## src/rtl/dmem_arbiter.sv

```systemverilog
// Round-robin sharer of the single-port data memory between the MEM stage (port 0)
// and the debug/loader port (port 1). Define DMEM_ADDR_CHECK_EN to reject illegal addresses.
module dmem_arbiter #(
    parameter int WAIT_CYCLES = 1,
    parameter int MEM_BASE    = 1024,
    parameter int MEM_WORDS   = 16
) (
    input  logic        clk,
    input  logic        rst,
    input  logic        cpu_r_en,
    input  logic        cpu_w_en,
    input  logic [31:0] cpu_address,
    input  logic [31:0] cpu_dataIn,
    output logic [31:0] cpu_dataOut,
    output logic        cpu_ready,
    input  logic        dbg_r_en,
    input  logic        dbg_w_en,
    input  logic [31:0] dbg_address,
    input  logic [31:0] dbg_dataIn,
    output logic [31:0] dbg_dataOut,
    output logic        dbg_ready,
    output logic        mem_r_en,
    output logic        mem_w_en,
    output logic [31:0] mem_address,
    output logic [31:0] mem_dataIn,
    input  logic [31:0] mem_dataOut,
    output logic        busy,
    output logic        addr_err
);
    localparam logic [1:0]  IDLE       = 2'd0;
    localparam logic [1:0]  ACCESS     = 2'd1;
    localparam logic [1:0]  DONE       = 2'd2;
    localparam logic [31:0] ADDR_LO    = 32'(MEM_BASE);
    localparam logic [31:0] ADDR_HI    = 32'(MEM_BASE + 4 * MEM_WORDS - 4);
    localparam logic [7:0]  COUNT_INIT = 8'(WAIT_CYCLES - 1);

    logic [1:0]  state_reg;
    logic [7:0]  count_reg;
    logic        last_grant_reg;
    logic        grant_reg;
    logic        write_reg;
    logic        err_reg;
    logic [31:0] addr_reg;
    logic [31:0] wdata_reg;

    logic [1:0]       req;
    logic [1:0]       wr;
    logic [1:0]       ready;
    logic [1:0][31:0] addr_in;
    logic [1:0][31:0] data_in;
    logic [1:0][31:0] dout;

    assign req     = {dbg_r_en | dbg_w_en, cpu_r_en | cpu_w_en};
    assign wr      = {dbg_w_en, cpu_w_en};
    assign addr_in = {dbg_address, cpu_address};
    assign data_in = {dbg_dataIn, cpu_dataIn};

    // Tie goes to the port that did not win last time.
    logic        grant_id;
    logic [31:0] sel_addr;
    logic        addr_legal;
    logic        addr_ok;

    assign grant_id   = (&req) ? ~last_grant_reg : req[1];
    assign sel_addr   = addr_in[grant_id];
    assign addr_legal = (sel_addr >= ADDR_LO) && (sel_addr <= ADDR_HI) && (sel_addr[1:0] == 2'b00);

`ifdef DMEM_ADDR_CHECK_EN
    assign addr_ok = addr_legal;
`else
    logic unused_addr_legal;
    assign unused_addr_legal = addr_legal;
    assign addr_ok = 1'b1;
`endif

    logic in_access;
    logic last_access;

    assign in_access   = (state_reg == ACCESS);
    assign last_access = in_access && (count_reg == 8'd0);

    always_ff @(posedge clk) begin
        if (rst) begin
            state_reg      <= IDLE;
            count_reg      <= '0;
            last_grant_reg <= 1'b1;
            grant_reg      <= 1'b0;
            write_reg      <= 1'b0;
            err_reg        <= 1'b0;
            addr_reg       <= '0;
            wdata_reg      <= '0;
        end else begin
            case (state_reg)
                IDLE: begin
                    if (|req) begin
                        grant_reg      <= grant_id;
                        last_grant_reg <= grant_id;
                        write_reg      <= wr[grant_id];
                        addr_reg       <= sel_addr;
                        wdata_reg      <= data_in[grant_id];
                        count_reg      <= COUNT_INIT;
                        err_reg        <= ~addr_ok;
                        state_reg      <= addr_ok ? ACCESS : DONE;
                    end
                end
                ACCESS: begin
                    if (count_reg == 8'd0) begin
                        state_reg <= DONE;
                    end else begin
                        count_reg <= count_reg - 8'd1;
                    end
                end
                DONE: begin
                    err_reg   <= 1'b0;
                    state_reg <= IDLE;
                end
                default: state_reg <= IDLE;
            endcase
        end
    end

    generate
        for (genvar gi = 0; gi < 2; gi++) begin : g_port
            logic [31:0] dout_reg;
            always_ff @(posedge clk) begin
                if (rst) begin
                    dout_reg <= '0;
                end else if (last_access && !write_reg && (grant_reg == 1'(gi))) begin
                    dout_reg <= mem_dataOut;
                end
            end
            assign dout[gi]  = dout_reg;
            assign ready[gi] = (state_reg == DONE) && (grant_reg == 1'(gi));
        end
    endgenerate

    assign cpu_dataOut = dout[0];
    assign dbg_dataOut = dout[1];
    assign cpu_ready   = ready[0];
    assign dbg_ready   = ready[1];

    // A write landing on a reset cycle is dropped: the memory is being reset too.
    assign mem_r_en    = in_access && !write_reg;
    assign mem_w_en    = last_access && write_reg && !rst;
    assign mem_address = in_access ? addr_reg : '0;
    assign mem_dataIn  = in_access ? wdata_reg : '0;

    assign busy     = (state_reg != IDLE);
    assign addr_err = (state_reg == DONE) && err_reg;
endmodule
```

## config.mk

```make
export PLATFORM = ihp-sg13g2
export DESIGN_NAME = dmem_arbiter
export DESIGN_NICKNAME = d
export VERILOG_FILES = /design/src/rtl/dmem_arbiter.sv
export SDC_FILE = /design/constraint.sdc
export NUM_CORES = 1
export LEC_CHECK = 0
export BUFFER_PORTS_ARGS = -buffer_cell sg13g2_buf_1
export CAP_MARGIN = 20
export CORE_MARGIN = 20
export CORE_UTILIZATION = 51
export DETAILED_ROUTE_END_ITERATION = 10
export HOLD_SLACK_MARGIN = 0.12
export MAX_ROUTING_LAYER = Metal4
export PLACE_DENSITY = 0.82
export SETUP_SLACK_MARGIN = 0.4
export SYNTH_ARGS = -nofsm -noshare
export SYNTH_HDL_FRONTEND = slang
export SYNTH_SLANG_ARGS = --single-unit
```

## constraint.sdc

```tcl
create_clock -name clk -period 1.2 [get_ports clk]
set_input_delay 0.12 -clock clk [delete_from_list [all_inputs] [get_ports clk]]
set_output_delay 0.12 -clock clk [all_outputs]
set_load 0.1 [all_outputs]
```

==> results of run 1 <==
==> cell usage after synthesis <==
cell type    n
buf_8       20
o21ai_1     67
nand2b_1     4
inv_1       72
buf_4        3
and4_1       1
nand4_1      2
dfrbpq_1   141
nor4_2       2
buf_2       23
nor2b_1      1
tielo        1
tiehi        1
or4_1        2
nor4_1       2
nor2b_2      1
nor2_1      72
a221oi_1    64
or3_1        1
and2_1       3
nand3_1     68
nor3_1       7
or2_1        2
a21o_1       1
a22oi_1      1
buf_1       41
a21oi_1    134
nand3b_1     4
nand2_1     71
mux2_1       3
==> stage by stage <==
stage	cells	hold WS, ns	area (um2)	TNS, ns
2_1_floorplan	955	0.232	14700	0
3_3_place_gp	1321	0.292	18300	0
3_5_place_dp	1322	0.299	18300	-0.0854
==> kinds of logic after synthesis <==
family,Yosys count
AND/OR/NAND/NOR,243
AO/OA/AOI/OAI,267
buffers and inverters,159
flip-flops,141
other,2
multiplexers,3
==> impl_results.md, run 1 <==
- # IOs: 300
- Num Clock Sinks: 141
- Dominant cell type by area after synthesis: dfrbpq_1
- Rows: 41
- Die height: 201 um
- Register area share after synthesis: 0.524
- CTS H-tree depth: 5
- Post-synthesis mux area share: 0.00413
- Post-synthesis cell count: 815
- Error msg: [ERROR DPL-0038] Utilization greater than 100%, impossible to legalize
- Syn. warnings: 1
- Post-synthesis compound-gate area fraction: 0.211
- Hpwl dp: 30200 um
- RD Place Congestion: 0.731
- Largest family of logic cells by synthesized area: compound AO/OA/AOI/OAI gates
- Synth top area cells: dfrbpq_1 52%, a21oi_1 9.2%, a221oi_1 7.0%, nand3_1 4.7%, o21ai_1 4.6%
- Mapped cell area: 13200 um2
- Count of input and output buffers: 298
- Yosys top cell area share: 0.524
- Syn avg cell area: 16.2 um2
- CTS buffer count: 49
- Pre-CTS setup slack: -0.0305 ns
- Setup Buffers After CTS: 55
- Synth unique cells: 30
- Starting density of the core: 0.531
- Halt point of the flow: clock tree synthesis (4_1_cts)
- Deepest clock path buffer count: 3
- Synthesized-area fraction occupied by xor and xnor cells: 0
- Post-synthesis simple-gate area fraction: 0.153
- Gates resized, CTS repair: 310
- Cts hold-fix bufs: 164
- Die extent in x: 201 um
- Outcome: aborted with a tool error
- Yosys reg bits: 141
- Clk root buf: buf_8
==> inputs of run 2 (changes only) <==
--- a/config.mk
+++ b/config.mk
@@ -8,12 +8,9 @@
 export BUFFER_PORTS_ARGS = -buffer_cell sg13g2_buf_1
 export CAP_MARGIN = 20
 export CORE_MARGIN = 20
-export CORE_UTILIZATION = 51
+export CORE_UTILIZATION = 40
 export DETAILED_ROUTE_END_ITERATION = 10
-export HOLD_SLACK_MARGIN = 0.12
-export MAX_ROUTING_LAYER = Metal4
-export PLACE_DENSITY = 0.82
-export SETUP_SLACK_MARGIN = 0.4
+export PLACE_DENSITY_LB_ADDON = 0.15
 export SYNTH_ARGS = -nofsm -noshare
 export SYNTH_HDL_FRONTEND = slang
 export SYNTH_SLANG_ARGS = --single-unit
==> run 2 against run 1 <==
Net effect: the flow now finishes, with violations (fanout limit, setup timing); synthesized cell count unchanged; area after synthesis is the same.
==> impl_results.md, run 2 <==
- Outcome: finished, violations left
- Failing checks: fanout limit, setup timing
- Post-synthesis cell count: 815 (unchanged)
- Max Fanout on Critical Path: 3
- Switch Pwr: 0.00521 W
- Reg-to-reg endpoint: dbg_dataOut[19]
- CP peak stage delay: 0.20 ns
- Worst slew pin tran: 0.459 ns
- Synth top cells by count: 141 x dfrbpq_1, 134 x a21oi_1, 72 x inv_1, 72 x nor2_1, 71 x nand2_1
- RD Place Congestion: 0.575 (-21%)
- Design area: 23900 um2
- Starting density of the core: 0.410 (-0.121)
- Primary FF master, synth: dfrbpq_1
- CTS clk-pin slew, worst paths: 0.03 ns
- Power Dens Cells: 792 nW/um2
- First-pass GRT wire length: 62100 um
- Initial antenna violation count: 0
- Combinational power share: 0.310
- Net Sw Frac: 0.275
- Reg2reg setup slack: -0.10 ns
- Post-route ant nets: 0
- Sequential Power Share: 0.387
- Pins Over Slew Limit: 0
- Largest net degree at the start of global routing: 17
- Final setup TNS: -7.75 ns
- Critical Path End: mem_w_en
- CTS tree: done
- GR Util All Layers: 0.111
- Unrepaired setup endpoints after global routing: true
- Slowest stage cell, crit path: dfrbpq_1
- # IOs: 300 (unchanged)
- Die height: 222 um (+10%)
- Fin cells: 1575
- Detailed Routing Iterations Pass 1: 4
- Crit path time final: 1.31 ns
- # setup viols final: 124
- Hold WS: 0.0508 ns
- Mapped cell area: 13200 um2 (unchanged)
- Period utilisation layout: 1.09
- Share of cells above drive strength 1: 0.189
- Delay-heaviest family, CP: simple AND/OR/NAND/NOR gates
- CTS buffer count: 49 (unchanged)
- Most frequent cells in the layout: 316 x buf_1, 160 x dlygate4sd3_1, 141 x tiehi
- Register area share after synthesis: 0.524 (unchanged)
- Arrival time worst endpoint: 1.19 ns
- Clk root buf: buf_8
- Ant diodes: 0
- Synthesis-to-finish area growth: 81.4%
- Top-count cell post-synth: dfrbpq_1
- Grt ovf: 0
- Worst setup path start: count_reg[5]
- Placed cell area: 18200 um2 (-0.55%)
- Synth unique cells: 30 (unchanged)
- Pwr Total: 0.0189 W
- Peak VDD IR: 11.8 mV
- Count of input and output buffers: 298 (unchanged)
- Dominant cell type by area after synthesis: dfrbpq_1
- Hold crit path type: in2reg
- Yosys reg bits: 141 (unchanged)
- CP bufs+invs: 2
- Clock network power share: 0.303
- Max-Cap Viols: 0
- Via-per-instance ratio: 5.47
- Placed insts: 1319 (-0.23%)
- Syn. warnings: 1 (unchanged)
- Levels on crit path: 5
- DR vias: 8614
- Final WL: 42700 um
- Setup ws final: -0.108 ns
- CP endpoint kind: output port
- Static Leak: 786 nW
- Rows: 47 (+15%)
- Die extent in x: 222 um (+10%)
- Fmax: 0.764 GHz
- Setup CP Type: reg2out
- Drt drc: 0
- Num Clock Sinks: 141 (unchanged)
- Drt wl/cell: 27.1 um
- CTS H-tree depth: 5 (unchanged)
- Crit-path cells: buf_2 -> or3_1 -> nor3_2 -> and2_1 -> buf_8
- Syn avg cell area: 16.2 um2 (unchanged)
- Layout Nets: 1730
- Worst reg2reg path depth: 10
- Commonest non-fill, non-tap cell in the layout: buf_1
- Max-fanout violation count: 1
- Max-slew headroom: 0.817
- Vias in the first global route: 8740
- Tap cells: 0
- Deepest clock path buffer count: 3 (unchanged)
- Die area: 49100 um2
- Worst path required time: 1.08 ns
- Setup Skew: 0.00802 ns
- Reg2reg start: state_reg[1]
- Int Power: 0.0137 W
- Worst-Skew Late Latency: 0.37 ns
- Yosys top cell area share: 0.524 (unchanged)
- Crit start category: flip-flop
- Hpwl dp: 29300 um (-3.2%)
- Core area: 32100 um2
- Synth top area cells: dfrbpq_1 52%, a21oi_1 9.2%, a221oi_1 7.0%, nand3_1 4.7%, o21ai_1 4.6%
- Final number of hold-violating endpoints: 0
- DRT iter0 DRCs: 572
run 2: what timing repair did:
item	4_1_cts	5_1_grt
setup buffers	12	24
gates resized for setup	100	70
pin swaps	8	56
hold endpoints to repair	128	0
hold buffers	160	0
endpoints found under the setup margin	72	134
gates cloned	0	0
run 2: power by group through the flow:
stage | clock network, W | registers [W] | logic [W]
after floorplan | 0 | 0.00790 | 0.00246
after global placement | 0 | 0.00736 | 0.00447
after detailed placement | 0 | 0.00737 | 0.00451
after CTS | 0.00577 | 0.00732 | 0.00526
after global routing | 0.00604 | 0.00735 | 0.00621
final | 0.00574 | 0.00732 | 0.00588
run 2: how the worst min path moves through the flow:
stage | to | cells past startpoint | from | slack (ns)
2_1_floorplan | wdata_reg[26] | 2 | cpu_dataIn[26] | 0.23
3_3_place_gp | cpu_dataOut[7] | 2 | cpu_dataOut[7] | 0.29
3_5_place_dp | cpu_dataOut[2] | 2 | cpu_dataOut[2] | 0.29
4_1_cts | state_reg[1] | 2 | rst | 0.05
5_1_grt | state_reg[1] | 2 | rst | 0.07
6_report | state_reg[1] | 2 | rst | 0.05
run 2: kinds of logic (layout without fill, tap and decap cells):
logic type | after synthesis | after routing | synth area share
flops | 141 | 141 | 0.524
mux | 3 | 3 | 0.00413
compound gates | 267 | 267 | 0.211
other cells | 2 | 142 | 0.00110
buf+inv | 159 | 779 | 0.107
simple gates | 243 | 243 | 0.153
run 2: through the flow:
step | worst slack [ns] | utilization
final | -0.108 | 0.744
after global placement | 0.0405 | 0.565
after CTS | -0.134 | 0.718
after detailed placement | -0.108 | 0.565
after global routing | -0.196 | 0.744
after floorplan | -0.186 | -
run 2: cell type report:
type	count	area, um2
repair buffers	645	8870
fillers	1306	8240
flip-flops and latches	141	6910
multi-input cells	513	5130
clock buffers	49	1500
tie cells	142	1030
inverters	72	392
clock inverters	13	70.8
run 2: metal layers:
layer / GRT usage / wire, um
Metal5: 0 / 18
Metal2: 0.287 / 22900
Metal3: 0.162 / 17400
Metal4: 0.00950 / 2330
run 2: worst reg2reg max path, stage by stage, from the launching register on:
cell,delay (ns)
dfrbpq_2,0.19
buf_2,0.08
nor2b_2,0.06
buf_1,0.07
buf_2,0.08
buf_8,0.07
and4_1,0.15
buf_8,0.11
buf_4,0.12
nand3_1,0.13
a21oi_2,0.11
(Power assumes the default switching activity.)
==> inputs of run 3 (changes only) <==
--- a/config.mk
+++ b/config.mk
@@ -5,12 +5,14 @@
 export SDC_FILE = /design/constraint.sdc
 export NUM_CORES = 1
 export LEC_CHECK = 0
+export ABC_AREA = 1
 export BUFFER_PORTS_ARGS = -buffer_cell sg13g2_buf_1
 export CAP_MARGIN = 20
 export CORE_MARGIN = 20
 export CORE_UTILIZATION = 40
 export DETAILED_ROUTE_END_ITERATION = 10
 export PLACE_DENSITY_LB_ADDON = 0.15
+export SKIP_LAST_GASP = 1
 export SYNTH_ARGS = -nofsm -noshare
 export SYNTH_HDL_FRONTEND = slang
 export SYNTH_SLANG_ARGS = --single-unit
==> run 3 against run 2 <==
Net effect: the run still ends with fanout limit, setup timing unresolved; clock skew down 0.00091 ns; clock-buffer cell count stayed put; global-route usage down 0.062 points; largest cell class unchanged; sequential cell count unchanged; total power up 42%; via count rose by 3.3%; design area is 8.7% higher; worst hold slack lost 0.024 ns; die area up 7.1%; clock power is essentially flat; combinational power is 120% higher; register-to-register slack got worse by 0.16 ns.
==> impl_results.md, run 3 <==
- Die extent in x: 229 um (+3.5%)
- Max Fanout on Critical Path: 2 (-1)
- Most frequent cells in the layout: 295 x buf_1, 191 x nor2_2, 159 x dlygate4sd3_1
- Worst slew pin tran: 0.464 ns (+0.00537 ns)
- Clock network power share: 0.212 (-0.091)
- Switch Pwr: 0.00944 W (+81%)
- Net Sw Frac: 0.350 (+0.0751)
- Fmax: 0.663 GHz (-13%)
- Placed insts: 1460 (+11%)
- Register area share after synthesis: 0.482 (-0.0418)
- Hold WS: 0.0270 ns (-0.0239 ns)
- Count of input and output buffers: 298 (unchanged)
- Post-synthesis compound-gate area fraction: 0.115 (-0.0960)
- Setup ws final: -0.308 ns (-0.200 ns)
- Crit start category: flip-flop
- Int Power: 0.0175 W (+28%)
- Crit-path cells: nor2_2 -> nand3_1 -> buf_2 -> nor3_2 -> nand3_1 -> nor3_2 -> and2_2 -> buf_16
- Tap cells: 0 (unchanged)
- Yosys reg bits: 141 (unchanged)
- Worst path required time: 1.08 ns (about the same)
- Sequential Power Share: 0.316 (-0.071)
- Die area: 52600 um2 (+7.1%)
- # setup viols final: 140 (+13%)
- Hpwl dp: 29700 um (+1.6%)
- Setup Skew: 0.00711 ns (-0.000909 ns)
- Synth top cells by count: 141 x dfrbpq_1, 140 x inv_1, 118 x nor2_2
- Rows: 49 (+4.3%)
- CP peak stage delay: 0.18 ns (-0.02 ns)
- Core area: 34900 um2 (+8.7%)
- Synth top area cells: dfrbpq_1 48%, nor2_2 9.0%, nand2_2 8.7%, a221oi_1 6.6%, inv_1 5.3%
- Detailed Routing Iterations Pass 1: 4 (unchanged)
- Worst-Skew Late Latency: 0.37 ns (about the same)
- Deepest clock path buffer count: 3 (unchanged)
- Pins Over Slew Limit: 0 (unchanged)
- First-pass GRT wire length: 65800 um (+6.0%)
- Crit path time final: 1.51 ns (+0.200 ns)
- Drt wl/cell: 26.8 um (-1.0%)
- Unrepaired setup endpoints after global routing: true
- DRT iter0 DRCs: 636 (+11%)
- DR vias: 8894 (+3.3%)
- Yosys top cell area share: 0.482 (-0.0418)
- Post-synthesis simple-gate area fraction: 0.288 (+0.135)
- Post-synthesis mux area share: 0 (-0.00413)
- Max-Cap Viols: 0 (unchanged)
- CTS tree: done
- Syn avg cell area: 15.3 um2 (-5.5%)
- Starting density of the core: 0.410 (about the same)
- Hold crit path type: in2reg
- Mapped cell area: 14300 um2 (+8.7%)
- Static Leak: 875 nW (+11%)
- Outcome: finished, violations left
- Post-route ant nets: 0 (unchanged)
- Die height: 229 um (+3.5%)
- Largest family of logic cells by synthesized area: simple AND/OR/NAND/NOR gates
- Dominant cell type by area after synthesis: dfrbpq_1
- GR Util All Layers: 0.110 (-0.000617)
- Primary FF master, synth: dfrbpq_1
- Initial antenna violation count: 0 (unchanged)
- Max-slew headroom: 0.815 (-0.00214)
- Reg2reg setup slack: -0.26 ns (-0.16 ns)
- Peak VDD IR: 47.4 mV (+300%)
- RD Place Congestion: 0.543 (-5.5%)
- Drt drc: 0 (unchanged)
- CTS clk-pin slew, worst paths: 0.03 ns (about the same)
- Top-count cell post-synth: dfrbpq_1
- # IOs: 300 (unchanged)
- CP endpoint kind: output port
- Power Dens Cells: 1040 nW/um2 (+31%)
- Synth unique cells: 29 (-3.3%)
- Num Clock Sinks: 141 (unchanged)
- Commonest non-fill, non-tap cell in the layout: buf_1
- Ant diodes: 0 (unchanged)
- Arrival time worst endpoint: 1.39 ns (+0.20 ns)
- Syn. warnings: 1 (unchanged)
- Setup CP Type: reg2out
- CTS buffer count: 49 (unchanged)
- Layout Nets: 1869 (+8.0%)
- Share of cells above drive strength 1: 0.340 (+0.151)
- Synthesis-to-finish area growth: 81.4% (about the same)
- Final number of hold-violating endpoints: 0 (unchanged)
- Clk root buf: buf_8
- Slowest stage cell, crit path: dfrbpq_2
- Post-synthesis cell count: 937 (+15%)
- Failing checks: fanout limit, setup timing
- Largest net degree at the start of global routing: 17 (unchanged)
- Combinational power share: 0.472 (+0.162)
- Via-per-instance ratio: 5.19 (-5.1%)
- Max-fanout violation count: 1 (unchanged)
- Fin cells: 1714 (+8.8%)
- Grt ovf: 0 (unchanged)
- CTS H-tree depth: 5 (unchanged)
- Delay-heaviest family, CP: simple AND/OR/NAND/NOR gates
- Period utilisation layout: 1.26 (+0.167)
- Vias in the first global route: 8983 (+2.8%)
- Final WL: 46000 um (+7.7%)
- Pwr Total: 0.0270 W (+42%)
- CP bufs+invs: 2 (unchanged)
- Synthesized-area fraction occupied by xor and xnor cells: 0.00101 (+0.00101)
## run 3: changes by cell type after synthesis, sizes merged, moves of 4 or more
cell | previous run | this run
o21ai | 67 | 5
buf | 87 | 66
nand3b | 4 | 0
inv | 72 | 142
a21oi | 134 | 70
nor2 | 72 | 205
nand2 | 71 | 215
nand3 | 68 | 8
## run 3: layout make-up
type | count | area, um2
Clock inverter | 13 | 70.8
Timing Repair Buffer | 641 | 9500
Tie cell | 142 | 1030
Fill cell | 1413 | 8960
Multi-Input combinational cell | 586 | 6180
Sequential cell | 141 | 6910
Clock buffer | 49 | 1500
Inverter | 142 | 791
## run 3: cells by family (layout without fill, tap and decap cells)
kind of cell / after synthesis / in the layout
xor gates and xnor gates: 1 / 1
and+or+nand+nor: 444 / 444
other: 2 / 142
AOI/OAI and AO/OA: 141 / 141
DFF: 141 / 141
buffers and inverters: 208 / 845
## run 3: tightest hold or removal path, delay by kind of cell
kind | cells | cell delay [ns]
AO/OA/AOI/OAI | 2 | 0.18
buffers and inverters | 1 | 0.05
## run 3: metrics by stage
stage / TNS [ns] / worst slack (ns) / util / instance area (um2)
after floorplan: -32.02 / -0.284 / - / 15500
after global placement: -0.00726 / -0.00495 / 0.559 / 19500
after detailed placement: -2.91 / -0.0892 / 0.559 / 19500
after CTS: -17.65 / -0.302 / 0.726 / 25400
after global routing: -33.23 / -0.431 / 0.744 / 26000
final: -20.34 / -0.308 / 0.744 / 26000
## run 3: power by group through the flow
| stage | clock network [W] | logic [W] | registers (W) |
|---|---|---|---|
| 6_report | 0.00573 | 0.0127 | 0.00851 |
| 3_5_place_dp | 0 | 0.00946 | 0.00855 |
| 2_1_floorplan | 0 | 0.00519 | 0.00991 |
| 5_1_grt | 0.00604 | 0.0133 | 0.00860 |
| 4_1_cts | 0.00578 | 0.0117 | 0.00849 |
| 3_3_place_gp | 0 | 0.00938 | 0.00853 |
## run 3: path summary, 6_finish.rpt
check	depth (start not counted)	endpoint	startpoint
worst min register to register	2	count_reg[7]	count_reg[7]
worst min-delay path	3	addr_reg[0]	cpu_address[0]
worst max-delay path	8	mem_w_en	count_reg[1]
worst max register to register	13	cpu_dataOut[6]	count_reg[1]
## run 3: timing repair
item	CTS	global route
hold buffers	158	1
pin swaps	25	44
hold endpoints to repair	129	1
resized for setup	164	90
setup endpoints to repair	135	204
setup buffers	32	19
## run 3: per-layer routing
layer   vias to the layer above  track usage  wire (um)
Metal4                        8      0.00538       2830
Metal3                      408        0.168      18900
Metal1                     4467            -          -
Metal2                     4011        0.280      24100
Metal5                        -     0.000467        137
==> inputs of run 4 (changes only) <==
--- a/config.mk
+++ b/config.mk
@@ -5,13 +5,14 @@
 export SDC_FILE = /design/constraint.sdc
 export NUM_CORES = 1
 export LEC_CHECK = 0
-export ABC_AREA = 1
+export ABC_AREA = 0
 export BUFFER_PORTS_ARGS = -buffer_cell sg13g2_buf_1
 export CAP_MARGIN = 20
 export CORE_MARGIN = 20
 export CORE_UTILIZATION = 40
 export DETAILED_ROUTE_END_ITERATION = 10
 export PLACE_DENSITY_LB_ADDON = 0.15
+export REMOVE_ABC_BUFFERS = 1
 export SKIP_LAST_GASP = 1
 export SYNTH_ARGS = -nofsm -noshare
 export SYNTH_HDL_FRONTEND = slang
==> run 4 against run 3 <==
Net effect: the flow still finishes with violations (fanout limit, setup timing); cell count fell by 7.4%; clock power hardly changed; design area shrank 7.6%; utilization increased by 0.31 points; worst hold slack worse by 0.0093 ns; largest cell class unchanged; highest routed layer unchanged.
==> impl_results.md, run 4 (synthesis results as in run 2) <==
- Period utilisation layout: 1.12 (-0.142)
- Count of input and output buffers: 298 (unchanged)
- Initial antenna violation count: 0 (unchanged)
- Starting density of the core: 0.410 (about the same)
- Synthesis-to-finish area growth: 82.1%
- CTS buffer count: 49 (unchanged)
- Core area: 32100 um2 (-8.0%)
- Crit start category: flip-flop
- Deepest clock path buffer count: 3 (unchanged)
- CTS tree: done
- Max-Cap Viols: 0 (unchanged)
- Die extent in x: 222 um (-3.4%)
- Setup Skew: 0.0115 ns (+0.00436 ns)
- DR vias: 8891 (-0.034%)
- GR Util All Layers: 0.115 (+0.00455)
- Crit path time final: 1.34 ns (-0.170 ns)
- Final number of hold-violating endpoints: 0 (unchanged)
- Failing checks: fanout limit, setup timing
- Drt drc: 0 (unchanged)
- Fill cell count: 1310 (-7.3%)
- Layout Nets: 1743 (-6.7%)
- Ant diodes: 0 (unchanged)
- DRT iter0 DRCs: 556 (-13%)
- Unrepaired setup endpoints after global routing: true
- Worst reg2reg path depth: 9 (-4)
- Detailed Routing Iterations Pass 1: 5 (+1)
- First-pass GRT wire length: 63900 um (-2.9%)
- Clk root buf: buf_8
- Setup ws final: -0.138 ns (+0.170 ns)
- Largest net degree at the start of global routing: 17 (unchanged)
- Max-slew headroom: 0.817 (+0.00219)
- Die height: 222 um (-3.4%)
- Worst-Skew Late Latency: 0.37 ns (about the same)
- Worst slew pin tran: 0.459 ns (-0.00550 ns)
- Max Fanout on Critical Path: 4 (+2)
- Outcome: finished, violations left
- Num Clock Sinks: 141 (unchanged)
- Peak VDD IR: 14.1 mV (-70%)
- Post-route ant nets: 0 (unchanged)
- Via-per-instance ratio: 5.60 (+7.9%)
- Drt wl/cell: 28.3 um (+5.6%)
- Hold crit path type: in2reg
- Most frequent cells in the layout: 341 x buf_1, 157 x dlygate4sd3_1, 141 x tiehi
- Worst path required time: 1.08 ns (about the same)
- Fin cells: 1588 (-7.4%)
- Reg2reg start: state_reg[0]
- Hold Path Origin: dbg_address[10]
- Max-fanout violation count: 1 (unchanged)
- Hold Path Stages: 3 (unchanged)
- CP endpoint kind: output port
- Arrival time worst endpoint: 1.22 ns (-0.17 ns)
- Placed insts: 1328 (-9.0%)
- Fmax: 0.747 GHz (+13%)
- Commonest non-fill, non-tap cell in the layout: buf_1
- Hpwl dp: 31300 um (+5.3%)
- Area of the multi-input gates: 5130 um2 (-17%)
- Hold Crit Endpoint: addr_reg[10]
- Hold WS: 0.0177 ns (-0.00926 ns)
- Share of cells above drive strength 1: 0.183 (-0.158)
- Rows: 47 (-4.1%)
- Reg2reg setup slack: -0.12 ns (+0.14 ns)
- # IOs: 300 (unchanged)
- Setup CP Type: reg2out
- Final WL: 45000 um (-2.2%)
- Static Leak: 780 nW (-11%)
- Power Dens Cells: 794 nW/um2 (-23%)
- Vias in the first global route: 8725 (-2.9%)
- Reg-to-reg endpoint: dbg_dataOut[29]
- Pins Over Slew Limit: 0 (unchanged)
- CTS clk-pin slew, worst paths: 0.03 ns (about the same)
- RD Place Congestion: 0.573 (+5.4%)
- Tap cells: 0 (unchanged)
- CTS H-tree depth: 5 (unchanged)
- Die area: 49100 um2 (-6.6%)
- Grt ovf: 0 (unchanged)
- Sequential cell area: 6910 um2 (unchanged)
- # setup viols final: 126 (-10%)
-- run 4: worst max path at each step --
stage | cells after the start | startpoint | slack [ns] | endpoint
6_report | 6 | state_reg[0] | -0.14 | mem_w_en
5_1_grt | 6 | count_reg[1] | -0.21 | mem_w_en
4_1_cts | 6 | count_reg[4] | -0.16 | mem_w_en
3_5_place_dp | 9 | dbg_r_en | -0.16 | wdata_reg[16]
3_3_place_gp | 7 | dbg_r_en | 0.02 | count_reg[3]
2_1_floorplan | 2 | grant_reg | -1.75 | dbg_ready
-- run 4: power by group --
part	switching, W	internal, W
Clock	0.00176	0.00398
Combinational	0.00340	0.00259
Sequential	0.000141	0.00719
-- run 4: area by class of cell --
cell class	instances	share of cell area
sequential	141	0.288
inverter	72	0.0164
multi-input combinational	513	0.213
tie	142	0.0429
timing repair buffer	658	0.374
clock buffer	49	0.0627
clock inverter	13	0.00295
-- run 4: per-stage QoR --
stage / area [um2] / setup TNS (ns) / utilization / setup slack [ns] / total power [W]
detailed placement: 18200 / -1.19 / 0.567 / -0.160 / 0.0119
finish: 24000 / -7.18 / 0.747 / -0.138 / 0.0191
global route: 24000 / -13.73 / 0.747 / -0.214 / 0.0197
floorplan: 13200 / -253.34 / - / -1.75 / 0.0100
CTS: 22900 / -10.56 / 0.711 / -0.158 / 0.0182
global placement: 18200 / 0 / 0.566 / 0.0160 / 0.0118
-- run 4: what timing repair did --
action                     CTS  global route
setup buffers               25            30
hold buffers               157             0
resized for setup           84            87
hold endpoints to repair   128             0
setup endpoints to repair   63           155
pin swaps                    4            68
-- run 4: metal layers --
layer	global-route usage	share of wire	vias up	wire length, um
Metal1	-	-	4360	-
Metal2	0.309	0.54	4075	24400
Metal3	0.159	0.38	454	17100
Metal4	0.0100	0.077	2	3450
Metal5	0	0.00013	-	6
-- run 4: critical path: stages, from the launching register on --
cell	delay (ns)
dfrbpq_2	0.19
nor2b_2	0.12
buf_1	0.09
nand3_1	0.12
nor3_2	0.10
and2_1	0.12
buf_8	0.11
